==> src/rtl/cla_pkg.sv <==
// cla_pkg: shared constants and helpers for the pipelined carry-lookahead adder.
//   CLA_WIDTH / CLA_GROUP : default operand width and lookahead group size
//   cla_num_groups()      : pipeline depth NG = WIDTH / GROUP (1 for degenerate sizes)
//   pg_t, cla_pg()        : per-bit propagate / generate pair
//   cla_pg_merge()        : combine a higher (p,g) span with a lower one
package cla_pkg;

  localparam int unsigned CLA_WIDTH = 16;
  localparam int unsigned CLA_GROUP = 4;

  typedef struct packed {
    logic p;
    logic g;
  } pg_t;

  // Degenerate sizes return 1 so array declarations stay legal while the
  // elaboration check in the top reports the bad configuration.
  function automatic int unsigned cla_num_groups(input int unsigned width,
                                                 input int unsigned group);
    if (group == 0) return 1;
    if ((width / group) == 0) return 1;
    return width / group;
  endfunction

  // Propagate is the XOR form so it doubles as the half-sum for the sum bit.
  function automatic pg_t cla_pg(input logic a, input logic b);
    pg_t r;
    r.p = a ^ b;
    r.g = a & b;
    return r;
  endfunction

  function automatic pg_t cla_pg_merge(input pg_t hi, input pg_t lo);
    pg_t r;
    r.p = hi.p & lo.p;
    r.g = hi.g | (hi.p & lo.g);
    return r;
  endfunction

endpackage

==> src/rtl/cla_group.sv <==
// cla_group: combinational GROUP-bit carry-lookahead block.
//   a_i, b_i : group operand bits
//   c_i      : carry into the group
//   s_o      : group sum bits
//   c_o      : carry out of the group
// Every internal carry is formed from the prefix (P,G) of the bits below it
// and c_i directly, so no carry ripples from bit to bit.
module cla_group
  import cla_pkg::*;
#(
  parameter int unsigned GROUP = CLA_GROUP
) (
  input  logic [GROUP-1:0] a_i,
  input  logic [GROUP-1:0] b_i,
  input  logic             c_i,
  output logic [GROUP-1:0] s_o,
  output logic             c_o
);

  pg_t             pg  [GROUP];
  pg_t             acc;
  logic [GROUP:0]  c;

  always_comb begin
    for (int i = 0; i < GROUP; i++) pg[i] = cla_pg(a_i[i], b_i[i]);
    c    = '0;
    c[0] = c_i;
    acc  = '{p: 1'b1, g: 1'b0};
    for (int i = 0; i < GROUP; i++) begin
      acc      = cla_pg_merge(pg[i], acc);
      c[i + 1] = acc.g | (acc.p & c_i);
    end
    s_o = '0;
    for (int i = 0; i < GROUP; i++) s_o[i] = pg[i].p ^ c[i];
    c_o = c[GROUP];
  end

endmodule

==> src/rtl/pipelined_cla_adder.sv <==
// pipelined_cla_adder: WIDTH-bit adder/subtractor built from NG = WIDTH/GROUP
// carry-lookahead groups, one group resolved per pipeline stage.
//   clk, rst            : clock (rising edge), synchronous active-high reset
//   in_valid / in_ready : operand handshake (in_ready is combinational, never
//                         depends on in_valid)
//   a, b, cin, sub      : operands; sub=1 computes a + ~b + ~cin = a - b - cin
//   out_valid/out_ready : result handshake
//   sum, cout           : result and carry-out (NOT borrow when subtracting)
//   ovf                 : signed overflow, only when CLA_OVF_FLAG_EN is defined
// Optional feature macro: CLA_OVF_FLAG_EN adds the ovf port and its register.
// Latency is NG cycles; one global advance enable stalls every stage together.
module pipelined_cla_adder
  import cla_pkg::*;
#(
  parameter int unsigned WIDTH = CLA_WIDTH,
  parameter int unsigned GROUP = CLA_GROUP
) (
  input  logic             clk,
  input  logic             rst,
  input  logic             in_valid,
  output logic             in_ready,
  input  logic [WIDTH-1:0] a,
  input  logic [WIDTH-1:0] b,
  input  logic             cin,
  input  logic             sub,
  output logic             out_valid,
  input  logic             out_ready,
  output logic [WIDTH-1:0] sum,
  output logic             cout
`ifdef CLA_OVF_FLAG_EN
  ,
  output logic             ovf
`endif
);

  localparam int unsigned NG = cla_num_groups(WIDTH, GROUP);

  if (GROUP < 1) begin : g_chk_group
    $error("pipelined_cla_adder: GROUP must be at least 1");
  end else if ((WIDTH % GROUP) != 0) begin : g_chk_width
    $error("pipelined_cla_adder: WIDTH must be a multiple of GROUP");
  end

  logic adv;

  // Stage register outputs, indexed by stage; element k feeds stage k+1.
  logic [WIDTH-1:0] stg_a   [NG];
  logic [WIDTH-1:0] stg_b   [NG];
  logic [WIDTH-1:0] stg_sum [NG];
  logic             stg_c   [NG];
  logic             stg_vld [NG];

  assign out_valid = stg_vld[NG-1];
  assign sum       = stg_sum[NG-1];
  assign cout      = stg_c[NG-1];
  assign adv       = ~out_valid | out_ready;
  assign in_ready  = adv;

  for (genvar k = 0; k < NG; k++) begin : g_stage
    localparam logic [WIDTH-1:0] GMASK =
      ((WIDTH'(1) << GROUP) - WIDTH'(1)) << (k * GROUP);

    logic [WIDTH-1:0] a_s, b_s, sum_s, sum_d;
    logic             c_s, vld_s;
    logic [GROUP-1:0] gsum;
    logic             gco;

    // Stage k input: stage 0 takes the ports (b and cin inverted for
    // subtraction), later stages take the previous stage's registers.
    if (k == 0) begin : g_src
      assign a_s   = a;
      assign b_s   = sub ? ~b : b;
      assign c_s   = cin ^ sub;
      assign sum_s = '0;
      assign vld_s = in_valid;
    end else begin : g_src
      assign a_s   = stg_a[k-1];
      assign b_s   = stg_b[k-1];
      assign sum_s = stg_sum[k-1];
      assign c_s   = stg_c[k-1];
      assign vld_s = stg_vld[k-1];
    end

    cla_group #(
      .GROUP (GROUP)
    ) u_grp (
      .a_i (GROUP'(a_s >> (k * GROUP))),
      .b_i (GROUP'(b_s >> (k * GROUP))),
      .c_i (c_s),
      .s_o (gsum),
      .c_o (gco)
    );

    // Lower groups already resolved pass through; this group's bits are merged in.
    always_comb begin
      sum_d = (sum_s & ~GMASK) | (WIDTH'(gsum) << (k * GROUP));
    end

    // Stage k register boundary.
    if (k < NG - 1) begin : g_reg
      logic [WIDTH-1:0] a_q, b_q, sum_q;
      logic             c_q, vld_q;

      always_ff @(posedge clk) begin
        if (rst) vld_q <= 1'b0;
        else if (adv) vld_q <= vld_s;
      end

      always_ff @(posedge clk) begin
        if (adv) begin
          a_q   <= a_s;
          b_q   <= b_s;
          sum_q <= sum_d;
          c_q   <= gco;
        end
      end

      assign stg_a[k]   = a_q;
      assign stg_b[k]   = b_q;
      assign stg_sum[k] = sum_q;
      assign stg_c[k]   = c_q;
      assign stg_vld[k] = vld_q;
    end else begin : g_reg
      // Output stage: result registers are architecturally visible, so they reset.
      logic [WIDTH-1:0] sum_q;
      logic             c_q, vld_q;

      always_ff @(posedge clk) begin
        if (rst) begin
          vld_q <= 1'b0;
          sum_q <= '0;
          c_q   <= 1'b0;
        end else if (adv) begin
          vld_q <= vld_s;
          sum_q <= sum_d;
          c_q   <= gco;
        end
      end

      assign stg_a[k]   = '0;
      assign stg_b[k]   = '0;
      assign stg_sum[k] = sum_q;
      assign stg_c[k]   = c_q;
      assign stg_vld[k] = vld_q;

`ifdef CLA_OVF_FLAG_EN
      logic ovf_d, ovf_q;

      // Operand MSBs reach this stage through the skew registers.
      assign ovf_d = (a_s[WIDTH-1] == b_s[WIDTH-1]) & (sum_d[WIDTH-1] != a_s[WIDTH-1]);

      always_ff @(posedge clk) begin
        if (rst) ovf_q <= 1'b0;
        else if (adv) ovf_q <= ovf_d;
      end

      assign ovf = ovf_q;
`endif
    end
  end

endmodule
==> config.mk <==
export PLATFORM = ihp-sg13g2
export DESIGN_NAME = pipelined_cla_adder
export DESIGN_NICKNAME = d
export VERILOG_FILES = /design/src/rtl/cla_pkg.sv /design/src/rtl/cla_group.sv /design/src/rtl/pipelined_cla_adder.sv
export SDC_FILE = /design/constraint.sdc
export NUM_CORES = 1
export LEC_CHECK = 0
export ABC_AREA = 1
export BUFFER_PORTS_ARGS = -buffer_cell sg13g2_buf_2
export CORE_ASPECT_RATIO = 2
export CORE_MARGIN = 20
export CORE_UTILIZATION = 54
export CTS_BUF_LIST = sg13g2_buf_4 sg13g2_buf_8
export CTS_CLUSTER_DIAMETER = 120
export DETAILED_ROUTE_END_ITERATION = 12
export PLACE_DENSITY = 0.77
export SYNTH_ARGS = -nofsm -noshare
export SYNTH_HDL_FRONTEND = slang
export SYNTH_HIERARCHICAL = 1
export SYNTH_SLANG_ARGS = --single-unit
==> constraint.sdc <==
create_clock -name clk -period 1.2 [get_ports clk]
set_input_delay 0.18 -clock clk [delete_from_list [all_inputs] [get_ports clk]]
set_output_delay 0.18 -clock clk [all_outputs]
set_load 0.02 [all_outputs]
Word-level counts from Yosys, hierarchy flattened
Index checks and enable logic that the tools add are counted.
W data, S select, Z words.
Word-level totals
  bits in registers: 144
  input port bits: 38
  output and inout port bits: 19
  logic and storage cells: 142
Operators by class
  muxes and demuxes: 1
  bitwise operators: 123
Operator list (count)
  $and A1 B1 Y1: 56
  $xor A1 B1 Y1: 33
  $or A1 B1 Y1: 29
  $mux W16: 1
  $not A16 Y16: 1
  $or A12 B16 Y16: 1
  $or A8 B12 Y12: 1
  $or A4 B8 Y8: 1
  $not A1 Y1: 1

Longest topological paths before layout
Gate-level depths: netlist of run 1.
  depth after elaboration: 10
  gate-level depth with buffers: 12
  gate-level depth less buffers: 11

Hierarchy
Netlist of run 1, hierarchy kept.
By module, submodules not included
  pipelined_cla_adder: instances 1, cells each 469, area an instance 7947.1 µm², seq. area each 4702.9 µm²
  cla_group: instances 4, cells each 27, area an instance 239.5 µm², seq. area each 0.0 µm²

Least setup slack after synthesis of run 1
Ideal clock, no wire load.
  path kind: input to register
  from: input sub
  to: register g_stage[0].g_reg.sum_q[3] in the netlist's numbering
  arrival time: 1.028 ns
  required time: 1.073 ns
  path slack: 0.045 ns
  cell stages on the path: 11
  cell sequence: buf_8 > buf_2 > xor2_1 > nor2_2 > o21ai_1 > nand2_2 > nand3_1 > nand3_1 > nand2_1 > nand2_1 > o21ai_1
Between the ends
  longest elaborated chain between the ends: 8
Ends and longest elaborated chain
  from (decl): RTL line pipelined_cla_adder.sv:25  | input logic sub,
  $mux W16 *: RTL line pipelined_cla_adder.sv:72  | assign b_s = sub ? ~b : b;
  named net g_stage[0].b_s[0]: RTL line pipelined_cla_adder.sv:63  | logic [WIDTH-1:0] a_s, b_s, sum_s, sum_d;
  $and A1 B1 Y1: RTL line cla_pkg.sv:29  | r.g = a & b;
  $and A1 B1 Y1: RTL line cla_pkg.sv:36  | r.g = hi.g | (hi.p & lo.g);
  $or A1 B1 Y1: RTL line cla_pkg.sv:36
  $and A1 B1 Y1: RTL line cla_pkg.sv:36
  $or A1 B1 Y1: RTL line cla_pkg.sv:36
  $or A1 B1 Y1 *: RTL line cla_group.sv:31  | c[i + 1] = acc.g | (acc.p & c_i);
  $xor A1 B1 Y1 *: RTL line cla_group.sv:34  | for (int i = 0; i < GROUP; i++) s_o[i] = pg[i].p ^ c[i];
  named net g_stage[0].gsum[3]: RTL line pipelined_cla_adder.sv:65  | logic [GROUP-1:0] gsum;
  to (signal assigned): RTL line pipelined_cla_adder.sv:113  | sum_q <= sum_d;
Mark *: on every way through the listed nets, which the timed path passes. The rest lies on a longest branch.
A chain may end at the register's enable or synchronous reset.

Worst setup path after layout of run 1
  from: register g_stage[3].g_reg.vld_q, in the netlist out_valid
  to: output in_ready
Between the ends
  longest elaborated chain between the ends: 2
Ends and longest elaborated chain
  from (signal assigned): RTL line pipelined_cla_adder.sv:134  | vld_q <= vld_s;
  $not A1 Y1: RTL line pipelined_cla_adder.sv:56  | assign adv = ~out_valid | out_ready;
  $or A1 B1 Y1: RTL line pipelined_cla_adder.sv:56
  to (decl): RTL line pipelined_cla_adder.sv:21  | output logic in_ready,
Every way passes these cells.

==> impl_metrics.toml, run 1 <==
[layout]
layout.cells.non_filler = 759
nNetsFinal = 799
drive_gt1_frac = 0.183
diodes = 0
utilization = 0.649
area_growth_pct = 16.9

[synthesis]
synthTopCellsByArea = "dfrbpq_1 (53%), nand2_1 (14%), o21ai_1 (6.8%)"
synth_seq_cells = 96
ys_warn_count = 7
ys_seq_area_frac = 0.528
synth_cell_types = 22
synth_area_sq_mm = 0.00891
netlist.area_leader.share = 0.528
synth_cells = 577
syn_avg_cell_area_sq_um = 15.4
synth_area_leader_cell = "dfrbpq_1"

[die]
row_count = 47
ios = 57
dieArea_sq_mm = 0.0290
die_h_um = 222
n_tap_cell = 0
die_width_um = 131
coreArea_sq_mm = 0.0160
start_util = 0.555

[drt]
drc = 0
drt-total-wl_mm = 12.3
drt_iter0_markers = 143
metal2Wirelength_mm = 7.39
wl_metal3_mm = 4.71
avgViaCountPerCell = 4.68
drtPass1Iterations = 4
dr_wl_metal4_um = 165
drtAntennaViolNets = 0
routed.top_layer = "Metal4"
wl_per_cell_um = 16.2
num_vias = 3550

[sta]
drv_slew = 0
tightest_slew_ns = 0.246
rsz0062_at_grt = "no"
finalSetupTns_ns = 0
max_freq_ghz = 0.924
min_period_over_period = 0.902
timing_hold_violations_final = 0
setup_ws_ns = 0.118
slew_headroom = 0.902
setup-violations-final = 0
drv_fanout = 1
min_period_ns = 1.08
finalClockSkew_ns = 0.00380

[cts]
cts_resized = 0
htree_levels = 4
clk_pin_slew_ns = 0.03
cts_setup_buffers = 0
ctsRootBufferMaster = "buf_8"
cts_tree = "built"
cts_buffers = 17
clk_latency_ns = 0.23
holdBufCountCts = 0
clock_path_buffers = 2
cts.sinks = 96

[place]
gp_congestion = 0.534
dpl_worst_slack_ns = 0.0237
dp.cells = 741
place_hpwl_mm = 9.80
portBuffers = 56

[setup_path]
crit_type = "register to output pin"
cp.arrival_ns = 0.90
path_cells = "nand2_2 > buf_8 > buf_2 > buf_2"
path_common_cell = "buf_2"
worstPathMaxFanout = 8
max_stage_delay_ns = 0.20
start_kind = "register"
r2r-start = "out_valid"
worstSetupStartpoint = "out_valid"
worst_setup_path_end_kind = "output pin"
cp_slowest_cell = "dfrbpq_1"
required_ns = 1.02

[power_and_ir_drop]
p_per_area_mw_per_mm2 = 763
leakagePower_uw = 0.402
ir_drop_v = 0.0194

[flow_run]
cap_viol_max_count = 0

[grt]
grt_start_max_net_pins = 17
grt_pass1_wl_mm = 20.4
overflow = 0
antenna_found_initial = 0
grt_usage = 0.0618
grt_pass1_vias = 3587

[worst_hold_path]
min_path_type = "primary input to register"
min-delay-start = "rst"

[status]
outcome = "finished, violations left"
violations = "max-fanout violations"
-- worst max-delay path: cells and delay by family, from the launching register on --
family / cells / cell delay [ns]
buffers and inverters: 3 / 0.38
AND/OR/NAND/NOR: 1 / 0.10
flip-flops: 1 / 0.20
-- synth_stat cells (all sizes together) --
cell type	number
nand2	203
dfrbpq	96
inv	84
o21ai	67
buf	26
nand3	24
nor2b	24
nand2b	17
xor2	13
nor2	9
xnor2	8
or2	4
a21oi	1
tiehi	1
-- cell usage in the layout (no fill, tap or decap), drive strengths merged --
| cell type | count |
|---|---|
| xor2 | 13 |
| dfrbpq | 96 |
| nand2 | 203 |
| inv | 84 |
| nor2b | 24 |
| or2 | 4 |
| a21oi | 1 |
| xnor2 | 8 |
| tiehi | 96 |
| nor2 | 9 |
| o21ai | 67 |
| buf | 113 |
| nand3 | 24 |
| nand2b | 17 |
-- cell families (layout without fill, tap and decap cells) --
group | count (synthesis) | in the layout | share of synthesized area
AND/OR/NAND/NOR | 281 | 281 | 0.264
buffers and inverters | 110 | 197 | 0.104
flip-flops | 96 | 96 | 0.528
AO/OA/AOI/OAI | 68 | 68 | 0.0693
XOR/XNOR | 21 | 21 | 0.0342
other | 1 | 96 | 0.000815
-- metal layers --
layer / global-route usage / vias to the layer above
Metal5: 0 / -
Metal4: 0 / 0
Metal3: 0.0862 / 27
Metal2: 0.174 / 1424
Metal1: - / 2099
-- stage by stage --
| step | instance area (sq um) | power (uW) | hold WS (ns) |
|---|---|---|---|
| 5_1_grt | 10400 | 8300 | 0.0587 |
| 3_5_place_dp | 10000 | 6230 | 0.276 |
| 4_1_cts | 10400 | 8000 | 0.0640 |
| 6_report | 10400 | 7950 | 0.0713 |
| 3_3_place_gp | 10000 | 6190 | 0.273 |
| 2_1_floorplan | 9590 | 5940 | 0.233 |
-- power breakdown --
part | internal [uW] | switching (uW)
sequential | 4930 | 140
clock | 1030 | 720
combinational | 498 | 629
-- layout make-up --
| type | instances | area (sq um) |
|---|---|---|
| clock buffer | 17 | 401 |
| multi-input combinational | 370 | 3270 |
| inverter | 84 | 464 |
| sequential | 96 | 4700 |
| fill | 864 | 5620 |
| timing repair buffer | 96 | 871 |
| tie | 96 | 697 |
-- path summary, 6_finish.rpt --
| check | endpoint | slack [ns] | depth (start not counted) |
|---|---|---|---|
| worst max-delay path | in_ready | 0.12 | 4 |
| worst min-delay path | out_valid | 0.07 | 2 |
| worst min register to register | g_stage[1].g_reg.b_q[14] | 0.29 | 2 |
| worst max register to register | g_stage[1].g_reg.sum_q[3] | 0.20 | 6 |
-- registers in the layout, summed over array words and instances, names as in the netlist --
| register | cells |
|---|---|
| sum | 16 |
| g_stage.g_reg.sum_q | 24 |
| g_stage.g_reg.b_q | 24 |
| g_stage.g_reg.vld_q | 3 |
| out_valid | 1 |
| g_stage.g_reg.a_q | 24 |
| cout | 1 |
| g_stage.g_reg.c_q | 3 |
Note: power is estimated with default switching activity, not from simulation.
==> run 2, diff against run 1 <==
CORE_UTILIZATION = 58   (was 54)
CTS_CLUSTER_SIZE = 6   (was default)
PLACE_DENSITY = 0.79   (was 0.77)
clock period = 1.4 ns   (was 1.2 ns; I/O delays follow)
==> run 2 against run 1 <==
- the flow still finishes with violations (max-fanout violations)
- non-clock buffer count up 1
- flip-flop and latch count unchanged
- register-to-register slack better by 0.15 ns
- critical path depth up 4
- via count up 0.73%
- critical endpoint is now g_stage[1].g_reg.c_q
- largest power group unchanged
==> impl_metrics.toml, run 2 (same netlist as run 1, synthesis figures left out) <==
[power_and_ir_drop]
ir_drop_v = 0.00677
pwr-share-seq = 0.638
pwr-share-clk = 0.220
leakagePower_uw = 0.326
p_sw_uw = 1270
switching_share = 0.187
combPwrFrac = 0.142
p_int_uw = 5530
p_per_area_mw_per_mm2 = 655

[layout]
area_growth_pct = 16.6
layout.cells.non_filler = 760
multi_input_area_sq_mm = 0.00327
nNetsFinal = 800
final_cell_mix = "nand2_1 (175), dfrbpq_1 (96), tiehi (96)"
final_common_cell = "nand2_1"
layout_top_registers = "g_stage.g_reg.a_q x24, g_stage.g_reg.b_q x24, g_stage.g_reg.sum_q x24"
fill_cells = 778
diodes = 0
drive_gt1_frac = 0.174
utilization = 0.699
register_area_sq_mm = 0.00470

[setup_path]
worstPathMaxFanout = 3
crit_type = "register to register"
max_stage_delay_ns = 0.21
cp_slowest_cell = "o21ai_1"
required_ns = 1.50
path_cells = "nor2_2 > o21ai_1 > nand2_2 > nand3_1 > nand3_1 > nand2_1 > nand2_1 > o21ai_1"
worst-r2r-setup-slack_ns = 0.35
reg2reg_depth = 8
worst_setup_path_end_kind = "register"
cp.arrival_ns = 1.14
r2r-start = "g_stage[0].g_reg.a_q[4]"
start_kind = "register"
r2r-end = "g_stage[1].g_reg.c_q"

[worst_hold_path]
holdPathStages = 2
min_path_type = "primary input to register"
hold_end = "out_valid"
min-delay-start = "rst"

[sta]
finalClockSkew_ns = 0.00410
max_freq_ghz = 0.957
rsz0062_at_grt = "no"
setup-violations-final = 0
slew_headroom = 0.904
setup_ws_ns = 0.355
drv_slew = 0
timing_hold_violations_final = 0
tightest_slew_ns = 0.241
min_period_ns = 1.05
min_period_over_period = 0.746
finalSetupTns_ns = 0
drv_fanout = 1

[flow_run]
cap_viol_max_count = 0

[cts]
cts_tree = "built"
ctsRootBufferMaster = "buf_8"
cts_buffers = 17
clk_latency_ns = 0.23
clk_pin_slew_ns = 0.03
htree_levels = 4
cts_resized = 0
cts.sinks = 96
cts_setup_buffers = 0
holdBufCountCts = 0
clock_path_buffers = 2

[drt]
drc = 0
wl_per_cell_um = 16.1
drtAntennaViolNets = 0
wl_metal3_mm = 4.59
drtPass1Iterations = 4
avgViaCountPerCell = 4.71
dr_wl_metal4_um = 518
drt_iter0_markers = 151
num_vias = 3576
metal2Wirelength_mm = 7.13
drt-total-wl_mm = 12.2

[die]
dieArea_sq_mm = 0.0275
die_h_um = 215
row_count = 45
start_util = 0.599
ios = 57
coreArea_sq_mm = 0.0149
n_tap_cell = 0
die_width_um = 128

[status]
violations = "max-fanout violations"
outcome = "finished, violations left"

[grt]
grt_usage = 0.0660
grt_pass1_vias = 3687
overflow = 0
grt_pass1_wl_mm = 20.6
antenna_found_initial = 0
grt_start_max_net_pins = 17

[place]
dpl_worst_slack_ns = 0.194
dp.cells = 743
portBuffers = 56
gp_congestion = 0.522
place_hpwl_mm = 9.78
[run 2: cell count changes in the layout (fill, tap and decap cells not counted)]
cell | previous run | this run
buf_1 | 27 | 35
buf_8 | 20 | 19
buf_4 | 1 | 0
buf_2 | 65 | 60
[run 2: metrics by stage]
step | area [sq um] | total power [uW] | hold WS (ns)
after floorplan | 9590 | 5100 | 0.263
after global placement | 9980 | 5300 | 0.275
after detailed placement | 9980 | 5340 | 0.279
after CTS | 10400 | 6870 | 0.0903
after global routing | 10400 | 7120 | 0.0910
final | 10400 | 6810 | 0.103
[run 2: power by group through the flow]
stage	Combinational, uW	Clock, uW	Sequential [uW]
after floorplan	696	0	4400
after global placement	932	0	4360
after detailed placement	965	0	4380
after CTS	974	1540	4350
after global routing	1100	1640	4370
final	964	1500	4340
[run 2: layer usage]
metal / vias to the layer above / share of wire / track usage
Metal5: - / 0 / 0
Metal4: 0 / 0.042 / 0
Metal3: 72 / 0.37 / 0.0927
Metal2: 1403 / 0.58 / 0.182
Metal1: 2101 / - / -
[run 2: worst max path at each step]
stage / from / endpoint / depth (start not counted)
detailed placement: sub / g_stage[0].g_reg.sum_q[3] / 9
global placement: sub / g_stage[0].g_reg.sum_q[3] / 10
floorplan: sub / g_stage[0].g_reg.sum_q[3] / 11
finish: g_stage[0].g_reg.a_q[4] / g_stage[1].g_reg.c_q / 8
CTS: out_valid / in_ready / 3
global route: g_stage[0].g_reg.b_q[4] / g_stage[1].g_reg.c_q / 8
[run 2: final cells by class]
cell class | instances | share of cell area
multi-input combinational | 370 | 0.315
timing repair buffer | 97 | 0.0814
inverter | 84 | 0.0447
clock buffer | 17 | 0.0386
sequential | 96 | 0.453
tie | 96 | 0.0671
[run 2: worst max-delay path, delay by kind of cell, from the launching register on]
| kind | cells | cell delay [ns] |
|---|---|---|
| simple gates | 6 | 0.46 |
| compound gates | 2 | 0.25 |
| flops | 1 | 0.20 |
